This design was run with a modified .lib file in place of the original IHP SG13G2 PDK's. Gate delays, capacitances and power were changed (see the excerpt below), so these are not the results of the original IHP SG13G2. The PDK's .lef, .gds and wire RC files are unchanged.

===== src/rtl/playbus_pkg.sv =====
// Shared types and constants for the PlayBus RAM responder slice.
package playbus_pkg;

  localparam int unsigned PB_ADDR_W = 4;
  localparam int unsigned PB_DATA_W = 8;

  // Bus controller function codes
  localparam logic [2:0] FUNC_ROM_READ  = 3'd0;
  localparam logic [2:0] FUNC_RAM_READ  = 3'd1;
  localparam logic [2:0] FUNC_SWITCHES  = 3'd2;
  localparam logic [2:0] FUNC_SW_TO_LED = 3'd5;

  typedef enum logic [2:0] {
    IDLE      = 3'd0,
    READ      = 3'd1,
    WR_ARM    = 3'd2,
    WR_COMMIT = 3'd3,
    FAULT     = 3'd4
  } resp_state_t;

endpackage


===== src/rtl/playbus_strobe_filter.sv =====
// Synchronises one active-low strobe and accepts a new level only after it
// has been stable for MIN_PULSE local clock cycles.
module playbus_strobe_filter #(
  parameter int unsigned SYNC_STAGES = 2,
  parameter int unsigned MIN_PULSE   = 2
) (
  input  logic CLK,
  input  logic n_CLR,
  input  logic d_n,
  output logic q_n
);

  localparam int unsigned CntW = (MIN_PULSE > 1) ? $clog2(MIN_PULSE) : 1;
  localparam logic [CntW-1:0] CntMax = CntW'(MIN_PULSE - 1);

  logic [SYNC_STAGES-1:0] sync_q;
  logic                   sync_lvl;
  logic [CntW-1:0]        cnt_q, cnt_d;
  logic                   q_n_q, q_n_d;

  assign sync_lvl = sync_q[SYNC_STAGES-1];

  always_ff @(posedge CLK or negedge n_CLR) begin
    if (!n_CLR) begin
      sync_q <= '1;
    end else begin
      sync_q <= {sync_q[SYNC_STAGES-2:0], d_n};
    end
  end

  // Counter runs only while the synchronised level differs from the output.
  always_comb begin
    cnt_d = '0;
    q_n_d = q_n_q;
    if (sync_lvl != q_n_q) begin
      if (cnt_q == CntMax) begin
        q_n_d = sync_lvl;
      end else begin
        cnt_d = cnt_q + 1'b1;
      end
    end
  end

  always_ff @(posedge CLK or negedge n_CLR) begin
    if (!n_CLR) begin
      cnt_q <= '0;
      q_n_q <= 1'b1;
    end else begin
      cnt_q <= cnt_d;
      q_n_q <= q_n_d;
    end
  end

  assign q_n = q_n_q;

endmodule


===== src/rtl/playbus_ram_responder.sv =====
// Target side of the PlayBus 16x8 RAM: filters the strobes, serves reads and commits writes.
// Optional ERR_COUNT output when PLAYBUS_RESP_ERRCNT_EN is defined.
module playbus_ram_responder
  import playbus_pkg::*;
#(
  parameter int unsigned SYNC_STAGES = 2,
  parameter int unsigned MIN_PULSE   = 2,
  parameter int unsigned CNT_W       = 8
) (
  input  logic                 CLK,
  input  logic                 n_CLR,
  input  logic [PB_ADDR_W-1:0] ADD,
  input  logic [PB_DATA_W-1:0] DATA_IN,
  input  logic                 n_RAMO,
  input  logic                 n_RAMW,
  input  logic                 n_ROMO,
  input  logic                 n_SWBEN,
  output logic [PB_DATA_W-1:0] DATA_OUT,
  output logic                 DATA_OE,
  output logic                 BUSY,
  output logic                 ERR,
`ifdef PLAYBUS_RESP_ERRCNT_EN
  output logic [7:0]           ERR_COUNT,
`endif
  output logic [CNT_W-1:0]     WR_COUNT
);

  localparam int unsigned Words = 1 << PB_ADDR_W;

  logic ramo_n_f, ramw_n_f, romo_n_f, swben_n_f;
  logic r_o, r_w, rom_o, sw_o;
  logic contention;
  logic commit;

  resp_state_t state_q, state_d;

  logic [PB_DATA_W-1:0] mem_q [Words];
  logic [PB_DATA_W-1:0] data_out_q;
  logic [PB_ADDR_W-1:0] a_lat_q;
  logic [PB_DATA_W-1:0] d_lat_q;
  logic [CNT_W-1:0]     wr_count_q;
  logic                 err_q;

  playbus_strobe_filter #(
    .SYNC_STAGES(SYNC_STAGES),
    .MIN_PULSE  (MIN_PULSE)
  ) u_filt_ramo (
    .CLK  (CLK),
    .n_CLR(n_CLR),
    .d_n  (n_RAMO),
    .q_n  (ramo_n_f)
  );

  playbus_strobe_filter #(
    .SYNC_STAGES(SYNC_STAGES),
    .MIN_PULSE  (MIN_PULSE)
  ) u_filt_ramw (
    .CLK  (CLK),
    .n_CLR(n_CLR),
    .d_n  (n_RAMW),
    .q_n  (ramw_n_f)
  );

  playbus_strobe_filter #(
    .SYNC_STAGES(SYNC_STAGES),
    .MIN_PULSE  (MIN_PULSE)
  ) u_filt_romo (
    .CLK  (CLK),
    .n_CLR(n_CLR),
    .d_n  (n_ROMO),
    .q_n  (romo_n_f)
  );

  playbus_strobe_filter #(
    .SYNC_STAGES(SYNC_STAGES),
    .MIN_PULSE  (MIN_PULSE)
  ) u_filt_swben (
    .CLK  (CLK),
    .n_CLR(n_CLR),
    .d_n  (n_SWBEN),
    .q_n  (swben_n_f)
  );

  assign r_o   = ~ramo_n_f;
  assign r_w   = ~ramw_n_f;
  assign rom_o = ~romo_n_f;
  assign sw_o  = ~swben_n_f;

  // Two data sources driving at once, or a read and write strobe together.
  assign contention = (r_o & rom_o) | (r_o & sw_o) | (rom_o & sw_o) | (r_o & r_w);

  always_comb begin
    state_d = state_q;
    if (contention) begin
      state_d = FAULT;
    end else begin
      unique case (state_q)
        IDLE: begin
          if (r_w) begin
            state_d = WR_ARM;
          end else if (r_o) begin
            state_d = READ;
          end
        end
        READ: begin
          if (!r_o) state_d = IDLE;
        end
        WR_ARM: begin
          if (!r_w) state_d = WR_COMMIT;
        end
        WR_COMMIT: state_d = IDLE;
        FAULT: begin
          if (!(r_o | r_w | rom_o | sw_o)) state_d = IDLE;
        end
        default: state_d = IDLE;
      endcase
    end
  end

  // A commit is skipped when contention diverts WR_COMMIT into FAULT.
  assign commit = (state_q == WR_COMMIT) && (state_d == IDLE);

  always_ff @(posedge CLK or negedge n_CLR) begin
    if (!n_CLR) begin
      state_q    <= IDLE;
      data_out_q <= '0;
      a_lat_q    <= '0;
      d_lat_q    <= '0;
      wr_count_q <= '0;
      err_q      <= 1'b0;
      mem_q      <= '{default: '0};
    end else begin
      state_q <= state_d;
      // Loading on entry makes valid data coincide with DATA_OE rising.
      if (state_d == READ) begin
        data_out_q <= mem_q[ADD];
      end
      if (state_q == WR_ARM) begin
        a_lat_q <= ADD;
        d_lat_q <= DATA_IN;
      end
      if (commit) begin
        mem_q[a_lat_q] <= d_lat_q;
        wr_count_q     <= wr_count_q + 1'b1;
      end
      if (state_d == FAULT) begin
        err_q <= 1'b1;
      end
    end
  end

`ifdef PLAYBUS_RESP_ERRCNT_EN
  logic [7:0] err_cnt_q;

  always_ff @(posedge CLK or negedge n_CLR) begin
    if (!n_CLR) begin
      err_cnt_q <= '0;
    end else if ((state_d == FAULT) && (state_q != FAULT) && (err_cnt_q != 8'hFF)) begin
      err_cnt_q <= err_cnt_q + 8'd1;
    end
  end

  assign ERR_COUNT = err_cnt_q;
`endif

  assign DATA_OUT = data_out_q;
  assign DATA_OE  = (state_q == READ);
  assign BUSY     = (state_q == READ) || (state_q == WR_ARM) || (state_q == WR_COMMIT);
  assign ERR      = err_q;
  assign WR_COUNT = wr_count_q;

endmodule


===== config.mk =====
export PLATFORM = ihp-sg13g2
export DESIGN_NAME = playbus_ram_responder
export DESIGN_NICKNAME = d
export VERILOG_FILES = /design/src/rtl/playbus_pkg.sv /design/src/rtl/playbus_strobe_filter.sv /design/src/rtl/playbus_ram_responder.sv
export SDC_FILE = /design/constraint.sdc
export NUM_CORES = 1
export LEC_CHECK = 0
export BUFFER_PORTS_ARGS = -buffer_cell sg13g2_buf_2
export CAP_MARGIN = 20
export CORE_MARGIN = 20
export CORE_UTILIZATION = 54
export DETAILED_ROUTE_END_ITERATION = 10
export HOLD_SLACK_MARGIN = 0.02
export LIB_FILES = /design/modified/sg13g2_stdcell_typ_1p20V_25C.lib
export PLACE_DENSITY_LB_ADDON = 0.3
export SETUP_SLACK_MARGIN = 0.05
export SYNTH_ARGS = -nofsm -noshare
export SYNTH_HDL_FRONTEND = slang
export SYNTH_SLANG_ARGS = --single-unit

===== constraint.sdc =====
create_clock -name CLK -period 1.7 [get_ports CLK]
set_input_delay 0.085 -clock CLK [delete_from_list [all_inputs] [get_ports CLK]]
set_output_delay 0.085 -clock CLK [all_outputs]
set_load 0.005 [all_outputs]

===== ihp-sg13g2_excerpts/config.mk =====
# Excerpt of ihp-sg13g2/config.mk
# A value set with ?= is a default, which the design's own settings replace.
export DONT_USE_CELLS += \
sg13g2_lgcp_1 \
sg13g2_sighold \
sg13g2_slgcp_1 \
sg13g2_dfrbp_2
export CORE_MARGIN ?= 17.5
export PLACE_DENSITY ?= 0.65
export MIN_ROUTING_LAYER    ?= Metal2
export MAX_ROUTING_LAYER    ?= Metal5

===== ihp-sg13g2_excerpts/tech.lef =====
# Excerpt of ihp-sg13g2/lef/sg13g2_tech.lef
LAYER Metal2
  TYPE ROUTING ;
  DIRECTION VERTICAL ;
  PITCH 0.48 ;
  WIDTH 0.20 ;
END Metal2
LAYER Metal3
  TYPE ROUTING ;
  DIRECTION HORIZONTAL ;
  PITCH 0.42 ;
  WIDTH 0.20 ;
END Metal3
LAYER Metal4
  TYPE ROUTING ;
  DIRECTION VERTICAL ;
  PITCH 0.48 ;
  WIDTH 0.20 ;
END Metal4
LAYER Metal5
  TYPE ROUTING ;
  DIRECTION HORIZONTAL ;
  PITCH 0.42 ;
  WIDTH 0.20 ;
END Metal5
# Excerpt of ihp-sg13g2/lef/sg13g2_stdcell.lef
SITE CoreSite
  CLASS CORE ;
  SIZE 0.48 BY 3.78 ;
END CoreSite

===== ihp-sg13g2_excerpts/setRC.tcl =====
# Excerpt of ihp-sg13g2/setRC.tcl
# kohm/um and pF/um, for estimates until the routed wires are extracted.
set_layer_rc -layer Metal2 -resistance 2.53519E-03 -capacitance 1.69121E-04
set_layer_rc -layer Metal3 -resistance 1.54329E-03 -capacitance 1.82832E-04
set_layer_rc -layer Metal4 -resistance 6.31424E-04 -capacitance 1.66454E-04
set_layer_rc -layer Metal5 -resistance 6.84051E-04 -capacitance 8.57431E-05
set_wire_rc -signal -resistance 2.07259E-03 -capacitance 1.73072E-04
set_wire_rc -clock -resistance 2.48603E-03 -capacitance 1.44812E-04

===== ihp-sg13g2_excerpts/modified/cells.lib =====
/* modified .lib (not the original values) */
/* An excerpt, not the whole library; the values are the modified ones that the flow read. Cells:
   for some kinds of gate, the type with the most instances after synthesis of the first run. It
   also covers part of the worst setup path after synthesis of the first run. Delay tables are given
   for some arcs of that path, cut to the rows and columns near its slews and loads. Where several
   tables fit an arc's edges, the slowest sets its delay; tables that set no delay on this path are
   left out. The other tables are samples, cut to their first index points. Everything else is left
   out. */
/* /design/modified/sg13g2_stdcell_typ_1p20V_25C.lib (modified) */
library (sg13g2_stdcell_typ_1p20V_25C) {
  delay_model : table_lookup;
  capacitive_load_unit (1,pf);
  leakage_power_unit : "1pW";
  time_unit : "1ns";
  voltage_unit : "1V";
  nom_voltage : 1.2;
  power_lut_template (POWER_7x7ds1) {
    variable_1 : input_transition_time;
    variable_2 : total_output_net_capacitance;
  }
  lu_table_template (TIMING_DELAY_7x7ds1) {
    variable_1 : input_net_transition;
    variable_2 : total_output_net_capacitance;
  }
  power_lut_template (passive_POWER_7x1ds1) {
    variable_1 : input_transition_time;
  }
  cell (sg13g2_a22oi_1) {
    area : 10.8486;
    cell_leakage_power : 116.647;
    pin (Y) {
      direction : "output";
      function : "!((A1*A2)+(B1*B2))";
      max_capacitance : 0.3;
      timing () {
        related_pin : "A1";
        timing_sense : negative_unate;
        timing_type : combinational;
        cell_rise (TIMING_DELAY_7x7ds1) {
          index_1 ("0.0186, 0.0966");
          index_2 ("0.001, 0.0234, 0.039");
          values ( \
            "0.0746239, 0.256059, 0.380523", \
            "0.113199, 0.302021, 0.427" \
          );
        }
      }
    }
    pin (A1) {
      direction : "input";
      capacitance : 0.00325879;
    }
    pin (A2) {
      direction : "input";
      capacitance : 0.00325047;
    }
    pin (B1) {
      direction : "input";
      capacitance : 0.00318976;
    }
    pin (B2) {
      direction : "input";
      capacitance : 0.00316616;
    }
  }
  cell (sg13g2_and2_1) {
    area : 9.072;
    cell_leakage_power : 213.296;
    pin (X) {
      direction : "output";
      function : "(A*B)";
      max_capacitance : 0.3;
      timing () {
        related_pin : "A";
        timing_sense : positive_unate;
        timing_type : combinational;
        cell_rise (TIMING_DELAY_7x7ds1) {
          index_1 ("0.0186, 0.0966, 0.174");
          index_2 ("0.001, 0.0234");
          values ( \
            "0.0656345, 0.133731", \
            "0.0975023, 0.166563", \
            "0.118415, 0.188293" \
          );
        }
      }
    }
    pin (A) {
      direction : "input";
      capacitance : 0.00294937;
    }
    pin (B) {
      direction : "input";
      capacitance : 0.0029419;
    }
  }
  cell (sg13g2_buf_1) {
    area : 7.2576;
    cell_leakage_power : 100.388;
    pin (X) {
      direction : "output";
      function : "A";
      max_capacitance : 0.3;
      internal_power () {
        related_pin : "A";
        rise_power (POWER_7x7ds1) {
          index_1 ("0.0186, 0.0966");
          index_2 ("0.001, 0.0234, 0.039");
          values ( \
            "0.00497155, 0.00532825, 0.00531908", \
            "0.00473545, 0.00502783, 0.00509464" \
          );
        }
      }
    }
    pin (A) {
      direction : "input";
      capacitance : 0.00217285;
    }
  }
  cell (sg13g2_buf_16) {
    area : 45.36;
    pin (X) {
      direction : "output";
      function : "A";
      max_capacitance : 4.8;
      timing () {
        related_pin : "A";
        timing_sense : positive_unate;
        timing_type : combinational;
        cell_fall (TIMING_DELAY_7x7ds1) {
          index_1 ("0.0186, 0.0966");
          index_2 ("0.001, 0.3744");
          values ( \
            "0.0757475, 0.155472", \
            "0.120188, 0.201466" \
          );
        }
      }
    }
    pin (A) {
      direction : "input";
      capacitance : 0.0163679;
    }
  }
  cell (sg13g2_buf_4) {
    area : 14.5152;
    pin (X) {
      direction : "output";
      function : "A";
      max_capacitance : 1.2;
      timing () {
        related_pin : "A";
        timing_sense : positive_unate;
        timing_type : combinational;
        cell_fall (TIMING_DELAY_7x7ds1) {
          index_1 ("0.0186, 0.0966");
          index_2 ("0.001, 0.0936, 0.156");
          values ( \
            "0.0749335, 0.151975, 0.194471", \
            "0.119814, 0.198066, 0.24075" \
          );
        }
      }
    }
    pin (A) {
      direction : "input";
      capacitance : 0.00355406;
    }
  }
  cell (sg13g2_dfrbpq_1) {
    area : 48.9888;
    cell_leakage_power : 597.304;
    pin (Q) {
      direction : "output";
      function : "IQ";
      max_capacitance : 0.3;
      timing () {
        related_pin : "CLK";
        timing_sense : non_unate;
        timing_type : rising_edge;
        cell_fall (TIMING_DELAY_7x7ds1) {
          index_1 ("0.0186, 0.0966");
          index_2 ("0.001, 0.0234, 0.039");
          values ( \
            "0.137314, 0.186115, 0.216921", \
            "0.170786, 0.219699, 0.250627" \
          );
        }
      }
    }
    pin (CLK) {
      direction : "input";
      capacitance : 0.00354519;
      internal_power () {
        rise_power (passive_POWER_7x1ds1) {
          index_1 ("0.0186, 0.0966, 0.174");
          values ( \
            "0.00894791, 0.00863501, 0.00865639" \
          );
        }
      }
    }
    pin (D) {
      direction : "input";
      capacitance : 0.00181711;
    }
    pin (RESET_B) {
      direction : "input";
      capacitance : 0.00651092;
    }
    ff (IQ,IQN) {
      clear : "RESET_B'";
      clocked_on : "CLK";
      next_state : "D";
    }
  }
  cell (sg13g2_inv_1) {
    area : 5.4432;
    cell_leakage_power : 75.6038;
    pin (Y) {
      direction : "output";
      function : "!(A)";
      max_capacitance : 0.3;
      timing () {
        related_pin : "A";
        timing_sense : negative_unate;
        timing_type : combinational;
        cell_rise (TIMING_DELAY_7x7ds1) {
          index_1 ("0.0186, 0.0966, 0.174");
          index_2 ("0.001, 0.0234, 0.039");
          values ( \
            "0.0275567, 0.113762, 0.171704", \
            "0.0533768, 0.170688, 0.230938", \
            "0.0662755, 0.21578, 0.283058" \
          );
        }
      }
    }
    pin (A) {
      direction : "input";
      capacitance : 0.00378503;
    }
  }
  cell (sg13g2_mux2_1) {
    area : 18.144;
    cell_leakage_power : 349.801;
    pin (X) {
      direction : "output";
      function : "(!S*A0)+(S*A1)";
      max_capacitance : 0.3;
      timing () {
        related_pin : "S";
        timing_sense : negative_unate;
        timing_type : combinational;
        when : "(A0 * !A1)";
        cell_fall (TIMING_DELAY_7x7ds1) {
          index_1 ("0.0186, 0.0966");
          index_2 ("0.001, 0.0234");
          values ( \
            "0.142765, 0.210825", \
            "0.177152, 0.245137" \
          );
        }
      }
      internal_power () {
        related_pin : "S";
        rise_power (POWER_7x7ds1) {
          index_1 ("0.0186, 0.0966, 0.174");
          index_2 ("0.001, 0.0234");
          values ( \
            "0.00444762, 0.00463411", \
            "0.00440286, 0.0045799", \
            "0.00438757, 0.00452992" \
          );
        }
      }
    }
    pin (A0) {
      direction : "input";
      capacitance : 0.0035313;
    }
    pin (A1) {
      direction : "input";
      capacitance : 0.00366345;
    }
    pin (S) {
      direction : "input";
      capacitance : 0.00641389;
    }
  }
  cell (sg13g2_nand2_1) {
    area : 7.2576;
    cell_leakage_power : 138.93;
    pin (Y) {
      direction : "output";
      function : "!(A*B)";
      max_capacitance : 0.3;
      timing () {
        related_pin : "A";
        timing_sense : negative_unate;
        timing_type : combinational;
        cell_rise (TIMING_DELAY_7x7ds1) {
          index_1 ("0.0186, 0.0966");
          index_2 ("0.001, 0.0234, 0.039");
          values ( \
            "0.0302149, 0.115524, 0.173028", \
            "0.0581284, 0.172252, 0.231807" \
          );
        }
      }
    }
    pin (A) {
      direction : "input";
      capacitance : 0.00363627;
    }
    pin (B) {
      direction : "input";
      capacitance : 0.00375243;
    }
  }
  cell (sg13g2_nor2_1) {
    area : 7.2576;
    cell_leakage_power : 95.362;
    pin (Y) {
      direction : "output";
      function : "!(A+B)";
      max_capacitance : 0.3;
    }
    pin (A) {
      direction : "input";
      capacitance : 0.00377044;
    }
    pin (B) {
      direction : "input";
      capacitance : 0.00361963;
    }
  }
  cell (sg13g2_nor3_2) {
    area : 16.3296;
    pin (Y) {
      direction : "output";
      function : "!(A+B+C)";
      max_capacitance : 0.6;
      timing () {
        related_pin : "A";
        timing_sense : negative_unate;
        timing_type : combinational;
        cell_rise (TIMING_DELAY_7x7ds1) {
          index_1 ("0.0186, 0.0966");
          index_2 ("0.001, 0.0468, 0.078");
          values ( \
            "0.120789, 0.474907, 0.712464", \
            "0.16416, 0.522237, 0.760653" \
          );
        }
      }
    }
    pin (A) {
      direction : "input";
      capacitance : 0.00714202;
    }
    pin (B) {
      direction : "input";
      capacitance : 0.00713223;
    }
    pin (C) {
      direction : "input";
      capacitance : 0.00690909;
    }
  }
  cell (sg13g2_o21ai_1) {
    area : 9.072;
    cell_leakage_power : 148.169;
    pin (Y) {
      direction : "output";
      function : "!((A1+A2)*B1)";
      max_capacitance : 0.3;
      timing () {
        related_pin : "A1";
        timing_sense : negative_unate;
        timing_type : combinational;
        cell_fall (TIMING_DELAY_7x7ds1) {
          index_1 ("0.0966, 0.174");
          index_2 ("0.001, 0.0234");
          values ( \
            "0.0885868, 0.213632", \
            "0.108762, 0.249621" \
          );
        }
      }
    }
    pin (A1) {
      direction : "input";
      capacitance : 0.00475389;
    }
    pin (A2) {
      direction : "input";
      capacitance : 0.00471025;
    }
    pin (B1) {
      direction : "input";
      capacitance : 0.00452558;
    }
  }
  cell (sg13g2_or3_1) {
    area : 12.7008;
    cell_leakage_power : 148.746;
    pin (X) {
      direction : "output";
      function : "(A+B+C)";
      max_capacitance : 0.3;
      timing () {
        related_pin : "A";
        timing_sense : positive_unate;
        timing_type : combinational;
        cell_rise (TIMING_DELAY_7x7ds1) {
          index_1 ("0.0186, 0.0966");
          index_2 ("0.001, 0.0234");
          values ( \
            "0.0742399, 0.152027", \
            "0.121258, 0.199499" \
          );
        }
      }
    }
    pin (A) {
      direction : "input";
      capacitance : 0.00345033;
    }
    pin (B) {
      direction : "input";
      capacitance : 0.00336175;
    }
    pin (C) {
      direction : "input";
      capacitance : 0.0031961;
    }
  }
  cell (sg13g2_xnor2_1) {
    area : 14.5152;
    cell_leakage_power : 299.941;
    pin (Y) {
      direction : "output";
      function : "!(A^B)";
      max_capacitance : 0.3;
      timing () {
        related_pin : "A";
        timing_sense : non_unate;
        timing_type : combinational;
        cell_rise (TIMING_DELAY_7x7ds1) {
          index_1 ("0.0186, 0.0966, 0.174");
          index_2 ("0.001, 0.0234");
          values ( \
            "0.0620116, 0.212513", \
            "0.0934091, 0.249185", \
            "0.112914, 0.280858" \
          );
        }
      }
    }
    pin (A) {
      direction : "input";
      capacitance : 0.00719589;
    }
    pin (B) {
      direction : "input";
      capacitance : 0.00651304;
    }
  }
}

The following results are with the modified .lib, not the original.
=== Use of the excerpt's cells after synthesis of the first run ===
{| class="wikitable"
|+ Cells by type
! cell !! number !! total area (um2)
|-
| dfrbpq_1 || 176 || 8,622.0
|-
| mux2_1 || 147 || 2,667.2
|-
| buf_1 || 26 || 188.7
|-
| nand2_1 || 24 || 174.2
|-
| a22oi_1 || 16 || 173.6
|-
| inv_1 || 14 || 76.2
|-
| nor2_1 || 11 || 79.8
|-
| nor3_2 || 8 || 130.6
|-
| xnor2_1 || 8 || 116.1
|-
| o21ai_1 || 7 || 63.5
|-
| buf_4 || 6 || 87.1
|-
| buf_16 || 3 || 136.1
|-
| and2_1 || 2 || 18.1
|-
| or3_1 || 1 || 12.7
|-
| types not in the excerpt (17) || 83 || 1,792.6
|-
| all cells || 532 || 14,338.6
|}

=== Cell delays on the worst setup path before layout of the first run ===
No wires, ideal clock.

* Path type: register to register
* Launch clock arrival: 0.0000 ns

{| class="wikitable"
|+ Arc by arc
! cell !! arc !! edges !! input transition (ns) !! fanout !! load capacitance (pF) !! cell delay (ns)
|-
| dfrbpq_1 || CLK to Q || rise to fall || 0.0000 || 1 || 0.0161 || 0.1622
|-
| buf_16 || A to X || fall to fall || 0.0514 || 6 || 0.0291 || 0.1005
|-
| nor3_2 || A to Y || fall to rise || 0.0270 || 2 || 0.0088 || 0.1859
|-
| o21ai_1 || A1 to Y || rise to fall || 0.1587 || 1 || 0.0034 || 0.1196
|-
| buf_4 || A to X || fall to fall || 0.0676 || 9 || 0.0454 || 0.1404
|-
| nor3_2 || C to Y || fall to rise || 0.0598 || 4 || 0.0151 || 0.2132
|-
| nor2b_2 || B_N to Y || rise to rise || 0.2314 || 1 || 0.0084 || 0.3071
|-
| buf_8 || A to X || rise to rise || 0.1532 || 8 || 0.0518 || 0.1587
|-
| mux2_1 || S to X || rise to fall || 0.0532 || 1 || 0.0018 || 0.1606
|}

* Data arrival time: 1.5482 ns
* Required time: 1.5898 ns
* Setup slack: 0.0416 ns

The following results are with the modified .lib, not the original.
==> results.json, run 1 <==
{
  "rsz0062_at_grt": "true",
  "synth_top_cell_by_area": "dfrbpq_1",
  "synth.area.top_cells": "dfrbpq_1 (60%), mux2_1 (19%), mux4_1 (8.5%)",
  "place_ws_ns": -0.110,
  "dp_hpwl_um": 16200,
  "place_congestion": 0.472,
  "clock_latency_ns": 0.45,
  "area_delta_synth_final_pct": 17.3,
  "die_y_um": 203,
  "dieArea_mm2": 0.0412,
  "maxCapViolations": 0,
  "period_needed_ns": 1.63,
  "grt_first_pass_wirelength_um": 36500,
  "taps": 0,
  "slew_viol_final": 0,
  "core_mm2": 0.0258,
  "reg2reg_depth": 8,
  "globalRouteOverflowTotal": 0,
  "critical_path_depth": 8,
  "drc_errors": 0,
  "cts_root_buf": "buf_8",
  "skew_ns": 0.00449,
  "ys_warn_count": 1,
  "clk_path_buf_depth": 3,
  "totalWireLength_um": 23200,
  "fill_cells": 1083,
  "synth_compound_area_frac": 0.0184,
  "synth.most_common_cell": "dfrbpq_1",
  "rr_endpoint": "mem_q[124]",
  "slew_headroom": 0.812,
  "viasPerCell": 6.78,
  "vdd_drop_max_mv": 7.18,
  "yosys.area_share.simple": 0.0476,
  "worst_setup_path_end_kind": "flop",
  "setup_viol": 0,
  "rows": 42,
  "grt_max_degree": 17,
  "seq_area_frac_synth": 0.601,
  "grt_pass1_vias": 5146,
  "antenna_found_initial": 0,
  "nNetsFinal": 693,
  "drtAntennaViolNets": 0,
  "synth_comb_area_leader": "multiplexers",
  "htreeDepth": 5,
  "drive_gt1_frac": 0.210,
  "slowest_stage": "nor3_2",
  "cts_tree": "built",
  "io_buffers": 36,
  "crit_chain": "nor3_2 -> o21ai_1 -> buf_4 -> buf_2 -> nor3_2 -> nand2_1 -> buf_8 -> mux2_1",
  "drv_fanout": 1,
  "start_util": 0.555,
  "r2r_slack_ns": 0.07,
  "fmax_mhz": 613,
  "drt_iter0_markers": 176,
  "diodes": 0,
  "yosysUniqueCellTypes": 31,
  "crit_path_end": "mem_q[124]",
  "critPathLaunchType": "flop",
  "worstPathRequired_ns": 2.05,
  "synth_area_mm2": 0.0143,
  "synth_commonest_cells": "dfrbpq_1 (176), mux2_1 (147), mux4_1 (32)",
  "clock-sinks": 176,
  "r2r_start": "u_filt_romo.q_n",
  "ys_ff_latch": 176,
  "power_density_mw_per_mm2": 589,
  "crit_fanout": 8,
  "period_share": 0.959,
  "critPathMaxStageDelay_ns": 0.26,
  "worst_pin_slew_ns": 0.472,
  "crit_family": "simple AND/OR/NAND/NOR gates",
  "first_pass_iters": 4,
  "path_common_cell": "nor3_2",
  "synthesis.nets": 550,
  "violations": "fanout limit",
  "p_leak_uw": 0.795,
  "status": "finished, violations left",
  "netlist.area_leader.share": 0.601,
  "synthMuxAreaShare": 0.272,
  "die_w_um": 203,
  "grtUsageTotal": 0.0765,
  "syn-instance-count": 532,
  "path_clk_slew_ns": 0.04,
  "numCtsBuffers": 49,
  "critPathArrivalTime_ns": 1.98,
  "synth_ff_type": "dfrbpq_1",
  "wl_per_cell_um": 33.7,
  "avgSynthCellArea_um2": 27.0,
  "hold_violations": 0,
  "critPathLaunch": "u_filt_romo.q_n",
  "post-route-util": 0.651,
  "worst-path-buf-inv": 3,
  "hold_class": "input pin to asynchronous set/reset pin",
  "io_pins": 37,
  "crit_type": "flop to flop",
  "timing.final.ws_setup_ns": 0.0697,
  "dr_total_vias": 4669,
  "synth-xor-area-share": 0.0121
}
## metrics by stage
step           TNS [ns]  hold slack, ns  total power (uW)  cells  instance area [um2]
6_report              0           0.124              9900    689                16800
5_1_grt         -0.0219           0.122             10300    689                16800
4_1_cts               0           0.120              9920    688                16800
3_5_place_dp      -1.22           0.165              6000    608                14900
3_3_place_gp     -0.607           0.165              5960    608                14900
2_1_floorplan         0           0.140              5800    532                14300
## layout by cell type, fill, tap and decap left out, types with 5 or more instances in the layout
cell           instances
dfrbpq_1             174
mux2_1               147
buf_1                 57
buf_2                 53
buf_8                 39
mux4_1                32
inv_1                 30
nand2_1               24
buf_4                 17
a22oi_1               16
buf_16                16
dlygate4sd3_1         13
nor2_1                 9
nor3_2                 8
xnor2_1                8
o21ai_1                7
nand3_1                5
## worst min path at each step
stage,to,slack [ns],start,depth (start not counted)
6_report,mem_q[98],0.12,n_CLR,2
5_1_grt,mem_q[98],0.12,n_CLR,2
4_1_cts,mem_q[66],0.12,n_CLR,2
3_5_place_dp,u_filt_ramw.sync_q[1],0.16,u_filt_ramw.sync_q[0],0
3_3_place_gp,u_filt_romo.sync_q[1],0.16,u_filt_romo.sync_q[0],0
2_1_floorplan,u_filt_ramo.sync_q[0],0.14,n_RAMO,1
## repair_timing
item	4_1_cts	5_1_grt
setup endpoints to repair	127	84
pin swaps	2	2
hold buffers	13	0
setup buffers	2	1
endpoints found under the hold margin	13	0
gates resized for setup	1	15
## layout make-up
class	count	area [um2]	share of cell area
multi-input combinational	288	5040	0.299
timing repair buffer	146	1500	0.0889
inverter	14	76.2	0.00453
clock inverter	16	87.1	0.00518
clock buffer	49	1500	0.0894
sequential	176	8630	0.513
## power by group
group	switching, uW	internal (uW)	total [uW]
Sequential	224	4860	5080
Combinational	633	283	916
Clock	1450	2460	3910
Total	2300	7600	9900
## kinds of logic after synthesis
logic type	count (synthesis)
xor+xnor	12
flops	176
compound gates	26
buf+inv	68
mux	180
simple gates	70
## registers in the layout, indices dropped and copies added (netlist names), 2 cells and up
name and count:
WR_COUNT 8, u_filt_romo.sync_q 2, state_q 3, mem_q 128, u_filt_ramw.sync_q 2, u_filt_swben.sync_q 2, a_lat_q 4, DATA_OUT 8
u_filt_ramo.sync_q 2, d_lat_q 8
## routing by layer
| metal | vias up | GRT usage | routed length (um) |
|---|---|---|---|
| Metal5 | - | 0 | 0 |
| Metal4 | 0 | 0.000745 | 351 |
| Metal3 | 37 | 0.122 | 10300 |
| Metal2 | 2247 | 0.191 | 12600 |
| Metal1 | 2385 | - | - |
Note: power is estimated with default switching activity, not from simulation.
==> run 2, diff against run 1 <==
CAP_MARGIN = default   (was 20)
CORE_UTILIZATION = 55   (was 54)
CTS_BUF_LIST = sg13g2_buf_4   (was default)
The following results are with the modified .lib, not the original.
==> run 2 against run 1 <==
  * Count of clock-buffer cells in the layout is the same
  * Via count fell by 1.7%
  * Cell count grew 0.44%
  * Die area down 1.5%
  * The run still ends with fanout limit unresolved
  * Critical endpoint is now mem_q[26]
  * Sequential share of layout area up 2.1 points
  * Utilization shrank 2.0 points
  * Register-to-register slack about the same
  * Flip-flop and latch count did not move
==> results.json, run 2 (synthesis results as in run 1) <==
{
  "grt_max_degree": 17,
  "worst-path-buf-inv": 2,
  "nNetsFinal": 696,
  "maxCapViolations": 0,
  "critPathLaunchType": "flop",
  "cts_tree": "built",
  "worstPathRequired_ns": 2.10,
  "crit_family": "simple AND/OR/NAND/NOR gates",
  "io_buffers": 36,
  "slew_headroom": 0.852,
  "clock_latency_ns": 0.51,
  "p_leak_uw": 0.800,
  "dieArea_mm2": 0.0406,
  "clk_path_buf_depth": 3,
  "path_clk_slew_ns": 0.06,
  "period_needed_ns": 1.62,
  "hold_class": "input pin to asynchronous set/reset pin",
  "dp_hpwl_um": 16300,
  "first_pass_iters": 4,
  "io_pins": 37,
  "vdd_drop_max_mv": 4.59,
  "post-route-util": 0.632,
  "rsz0062_at_grt": "true",
  "place_congestion": 0.473,
  "slowest_stage": "buf_4",
  "crit_type": "flop to flop",
  "period_share": 0.956,
  "slew_viol_final": 0,
  "wl_per_cell_um": 33.5,
  "diodes": 0,
  "hold_violations": 0,
  "antenna_found_initial": 0,
  "crit_fanout": 8,
  "dr_total_vias": 4591,
  "rows": 42,
  "grt_first_pass_wirelength_um": 36600,
  "taps": 0,
  "totalWireLength_um": 23200,
  "critPathArrivalTime_ns": 2.02,
  "rr_endpoint": "mem_q[26]",
  "crit_chain": "nor3_2 -> o21ai_1 -> buf_4 -> or3_1 -> nor4_2 -> buf_4 -> mux2_1",
  "clock-sinks": 176,
  "r2r_start": "u_filt_ramw.q_n",
  "largest_reg_flops": 128,
  "htreeDepth": 5,
  "area_delta_synth_final_pct": 12.8,
  "worst_setup_path_end_kind": "flop",
  "r2r_slack_ns": 0.08,
  "status": "finished, violations left",
  "final_cell_mix": "dfrbpq_1 (174), mux2_1 (147), buf_1 (63)",
  "reg2reg_depth": 7,
  "drive_gt1_frac": 0.202,
  "final_common_cell": "dfrbpq_1",
  "skew_ns": 0.0160,
  "drv_fanout": 1,
  "viasPerCell": 6.63,
  "path_common_cell": "buf_4",
  "critPathMaxStageDelay_ns": 0.25,
  "regMostFlops": "mem_q",
  "numCtsBuffers": 49,
  "setup_viol": 0,
  "start_util": 0.560,
  "power_density_mw_per_mm2": 498,
  "cts_root_buf": "buf_4",
  "fmax_mhz": 615,
  "die_y_um": 201,
  "drt_iter0_markers": 130,
  "grtUsageTotal": 0.0793,
  "grt_pass1_vias": 5187,
  "die_w_um": 201,
  "core_mm2": 0.0256,
  "violations": "fanout limit",
  "setup_tns_ns": 0,
  "drtAntennaViolNets": 0,
  "worst_pin_slew_ns": 0.371,
  "drc_errors": 0,
  "globalRouteOverflowTotal": 0
}
==> run 2: routing by layer <==
metal | GRT usage | wire length [um] | vias up
Metal1 | - | - | 2385
Metal2 | 0.197 | 12600 | 2176
Metal3 | 0.127 | 10300 | 30
Metal4 | 0.000662 | 168 | 0
Metal5 | 0 | 0 | -
==> run 2: how the worst max path moves through the flow <==
stage,to,cells after the start,startpoint
6_report,mem_q[26],7,u_filt_ramw.q_n
5_1_grt,mem_q[26],7,u_filt_ramw.q_n
4_1_cts,mem_q[59],5,state_q[1]
3_5_place_dp,WR_COUNT[7],6,u_filt_romo.q_n
3_3_place_gp,WR_COUNT[7],6,u_filt_romo.q_n
2_1_floorplan,mem_q[32],8,u_filt_romo.q_n
==> run 2: final cells by class <==
class | instances | area [um2]
multi-input combinational | 288 | 5040
clock buffer | 49 | 711
fill | 1130 | 9430
sequential | 176 | 8630
inverter | 14 | 76.2
clock inverter | 16 | 87.1
timing repair buffer | 149 | 1630
==> run 2: metrics by stage <==
stage / hold WS [ns] / cells / instance area (um2) / worst slack [ns] / power [uW]
after global placement: 0.165 / 611 / 15000 / -0.0403 / 5960
after global routing: 0.0267 / 692 / 16200 / -0.0408 / 8390
final: 0.0541 / 692 / 16200 / 0.0753 / 8050
after floorplan: 0.140 / 532 / 14300 / 0.0517 / 5800
after detailed placement: 0.165 / 611 / 15000 / -0.0813 / 6010
after CTS: 0.0459 / 693 / 16100 / 0.0781 / 8060
==> run 2: timing repair <==
item / 4_1_cts / 5_1_grt
endpoints found under the setup margin: 70 / 103
gates resized for setup: 0 / 19
hold buffers: 14 / 0
hold endpoints to repair: 14 / 0
pin swaps: 2 / 5
setup buffers: 3 / 0
==> run 2: power by group <==
| part | switching (uW) | internal (uW) |
|---|---|---|
| clock network | 1130 | 942 |
| logic | 642 | 290 |
| registers | 210 | 4830 |
| total | 1990 | 6060 |
==> run 3, diff against run 2 <==
GPL_TIMING_DRIVEN = 0   (was default)
The following results are with the modified .lib, not the original.
==> run 3 against run 2 <==
  * Utilization up 2.0 points
  * Register-to-register slack worse by 0.18 ns
  * The run ends with fanout limit, setup timing unresolved
  * Non-clock buffer count increased by 35
  * Critical path type unchanged
  * Clock power barely moved
  * Sequential power down 2%
==> results.json, run 3 (synthesis results as in run 1) <==
{
  "placed_area_mm2": 0.0150,
  "htreeDepth": 5,
  "diodes": 0,
  "r2r_slack_ns": -0.11,
  "drt_iter0_markers": 230,
  "rsz0062_at_grt": "true",
  "hold_start": "n_ROMO",
  "clock_latency_ns": 0.50,
  "fill_cells": 1122,
  "setup_viol": 91,
  "post-route-util": 0.651,
  "hold_depth": 3,
  "intPower_uw": 6230,
  "numCtsBuffers": 49,
  "worst_pin_slew_ns": 0.609,
  "core_mm2": 0.0256,
  "worst_setup_path_end_kind": "flop",
  "slew_headroom": 0.757,
  "p_comb_frac": 0.162,
  "final_common_cell": "dfrbpq_1",
  "drv_fanout": 1,
  "taps": 0,
  "rr_endpoint": "mem_q[4]",
  "die_w_um": 201,
  "slew_viol_final": 0,
  "drc_errors": 0,
  "io_pins": 37,
  "final_area_mm2": 0.0167,
  "worstPathRequired_ns": 2.08,
  "critPathLaunchType": "flop",
  "dr_total_vias": 4952,
  "drt-metal2-wl_um": 13500,
  "grt_first_pass_wirelength_um": 40400,
  "clk_path_buf_depth": 3,
  "vdd_drop_max_mv": 9.37,
  "viasPerCell": 6.81,
  "first_pass_iters": 4,
  "place_congestion": 0.473,
  "metal4_length_um": 987,
  "drtAntennaViolNets": 0,
  "antenna_found_initial": 0,
  "clkPwrFrac": 0.250,
  "wl_metal3_um": 12100,
  "rows": 42,
  "fmax_mhz": 553,
  "largest_reg_flops": 128,
  "p_leak_uw": 0.766,
  "power_switching_uw": 2200,
  "dieArea_mm2": 0.0406,
  "hold_violations": 0,
  "crit_type": "flop to flop",
  "dp_hpwl_um": 18000,
  "status": "finished, violations left",
  "timing.hold.ws_ns": 0.161,
  "swShare": 0.261,
  "wl_per_cell_um": 36.5,
  "clock-sinks": 176,
  "grt_max_degree": 17,
  "globalRouteOverflowTotal": 0,
  "maxCapViolations": 0,
  "io_buffers": 33,
  "skew_ns": 0.0215,
  "cts_tree": "built",
  "area_delta_synth_final_pct": 16.3,
  "path_clk_slew_ns": 0.06,
  "timing.final.ws_setup_ns": -0.107,
  "period_share": 1.06,
  "nNetsFinal": 731,
  "final_cell_mix": "dfrbpq_1 (173), mux2_1 (147), buf_1 (92)",
  "multi_input_area_mm2": 0.00509,
  "grtUsageTotal": 0.0899,
  "regMostFlops": "mem_q",
  "holdPathEnd": "u_filt_romo.sync_q[0]",
  "seq_area_mm2": 0.00863,
  "die_y_um": 201,
  "r2r_start": "u_filt_romo.q_n",
  "violations": "fanout limit, setup timing",
  "period_needed_ns": 1.81,
  "totalWireLength_um": 26600,
  "drive_gt1_frac": 0.223,
  "p_seq_frac": 0.588,
  "critPathArrivalTime_ns": 2.19,
  "crit_fanout": 8,
  "cts_root_buf": "buf_4",
  "place_ws_ns": -0.862,
  "hold_class": "input pin to flop",
  "start_util": 0.560,
  "reg2reg_depth": 10,
  "grt_pass1_vias": 5414,
  "power_density_mw_per_mm2": 506
}
## run 3: cell types whose count changed in the layout (fill, tap and decap cells not counted), moves of 2 or more
cell and delta:
nand2_2 +10, nand2_1 -10, nor2_2 +2, buf_2 -2, buf_8 +9, buf_16 +2, buf_1 +29, buf_4 -2
nor2_1 -2
## run 3: power by group through the flow
stage          combinational [uW]  clock, uW  sequential, uW
6_report                     1370       2110            4960
5_1_grt                      1470       2310            4980
2_1_floorplan                 808          0            4990
3_5_place_dp                 1240          0            5010
4_1_cts                      1360       2110            4940
3_3_place_gp                 1120          0            5030
## run 3: critical path, cell delays in order (launching register included)
cell      delay (ns)
dfrbpq_2        0.19
nor3_2          0.20
o21ai_1         0.13
buf_4           0.13
buf_16          0.10
or3_1           0.20
buf_2           0.14
buf_1           0.10
nor2_2          0.14
buf_8           0.20
mux2_1          0.18
## run 3: metrics by stage
stage | TNS [ns] | total power (uW) | cells
global route | -14.01 | 8760 | 727
detailed placement | -47.05 | 6250 | 615
CTS | -7.19 | 8410 | 718
global placement | -254.61 | 6150 | 565
floorplan | 0 | 5800 | 532
finish | -3.60 | 8430 | 727
## run 3: worst max-delay path by stage
stage	startpoint	end	depth (start not counted)
after floorplan	u_filt_romo.q_n	mem_q[32]	8
after global placement	n_CLR	u_filt_ramw.sync_q[0]	1
after detailed placement	ADD[2]	DATA_OUT[6]	8
after CTS	u_filt_ramw.q_n	mem_q[65]	11
after global routing	u_filt_romo.q_n	mem_q[4]	10
final	u_filt_romo.q_n	mem_q[4]	10
## run 3: per-layer routing
layer,up-vias,GRT usage,share of wire
Metal1,2453,-,-
Metal2,2385,0.219,0.51
Metal3,114,0.146,0.46
Metal4,0,0.00221,0.037
Metal5,-,0,0
## run 3: cell type report
class,instances,area share
sequential,176,0.517
multi-input combinational,288,0.305
timing repair buffer,134,0.0829
clock buffer,49,0.0426
buffer,50,0.0421
clock inverter,16,0.00522
inverter,14,0.00457
## run 3: timing repair
item / 4_1_cts / 5_1_grt
endpoints found under the hold margin: 13 / 0
resized for setup: 55 / 14
setup buffers: 26 / 14
hold buffers: 13 / 0
setup endpoints to repair: 147 / 141
pin swaps: 17 / 19
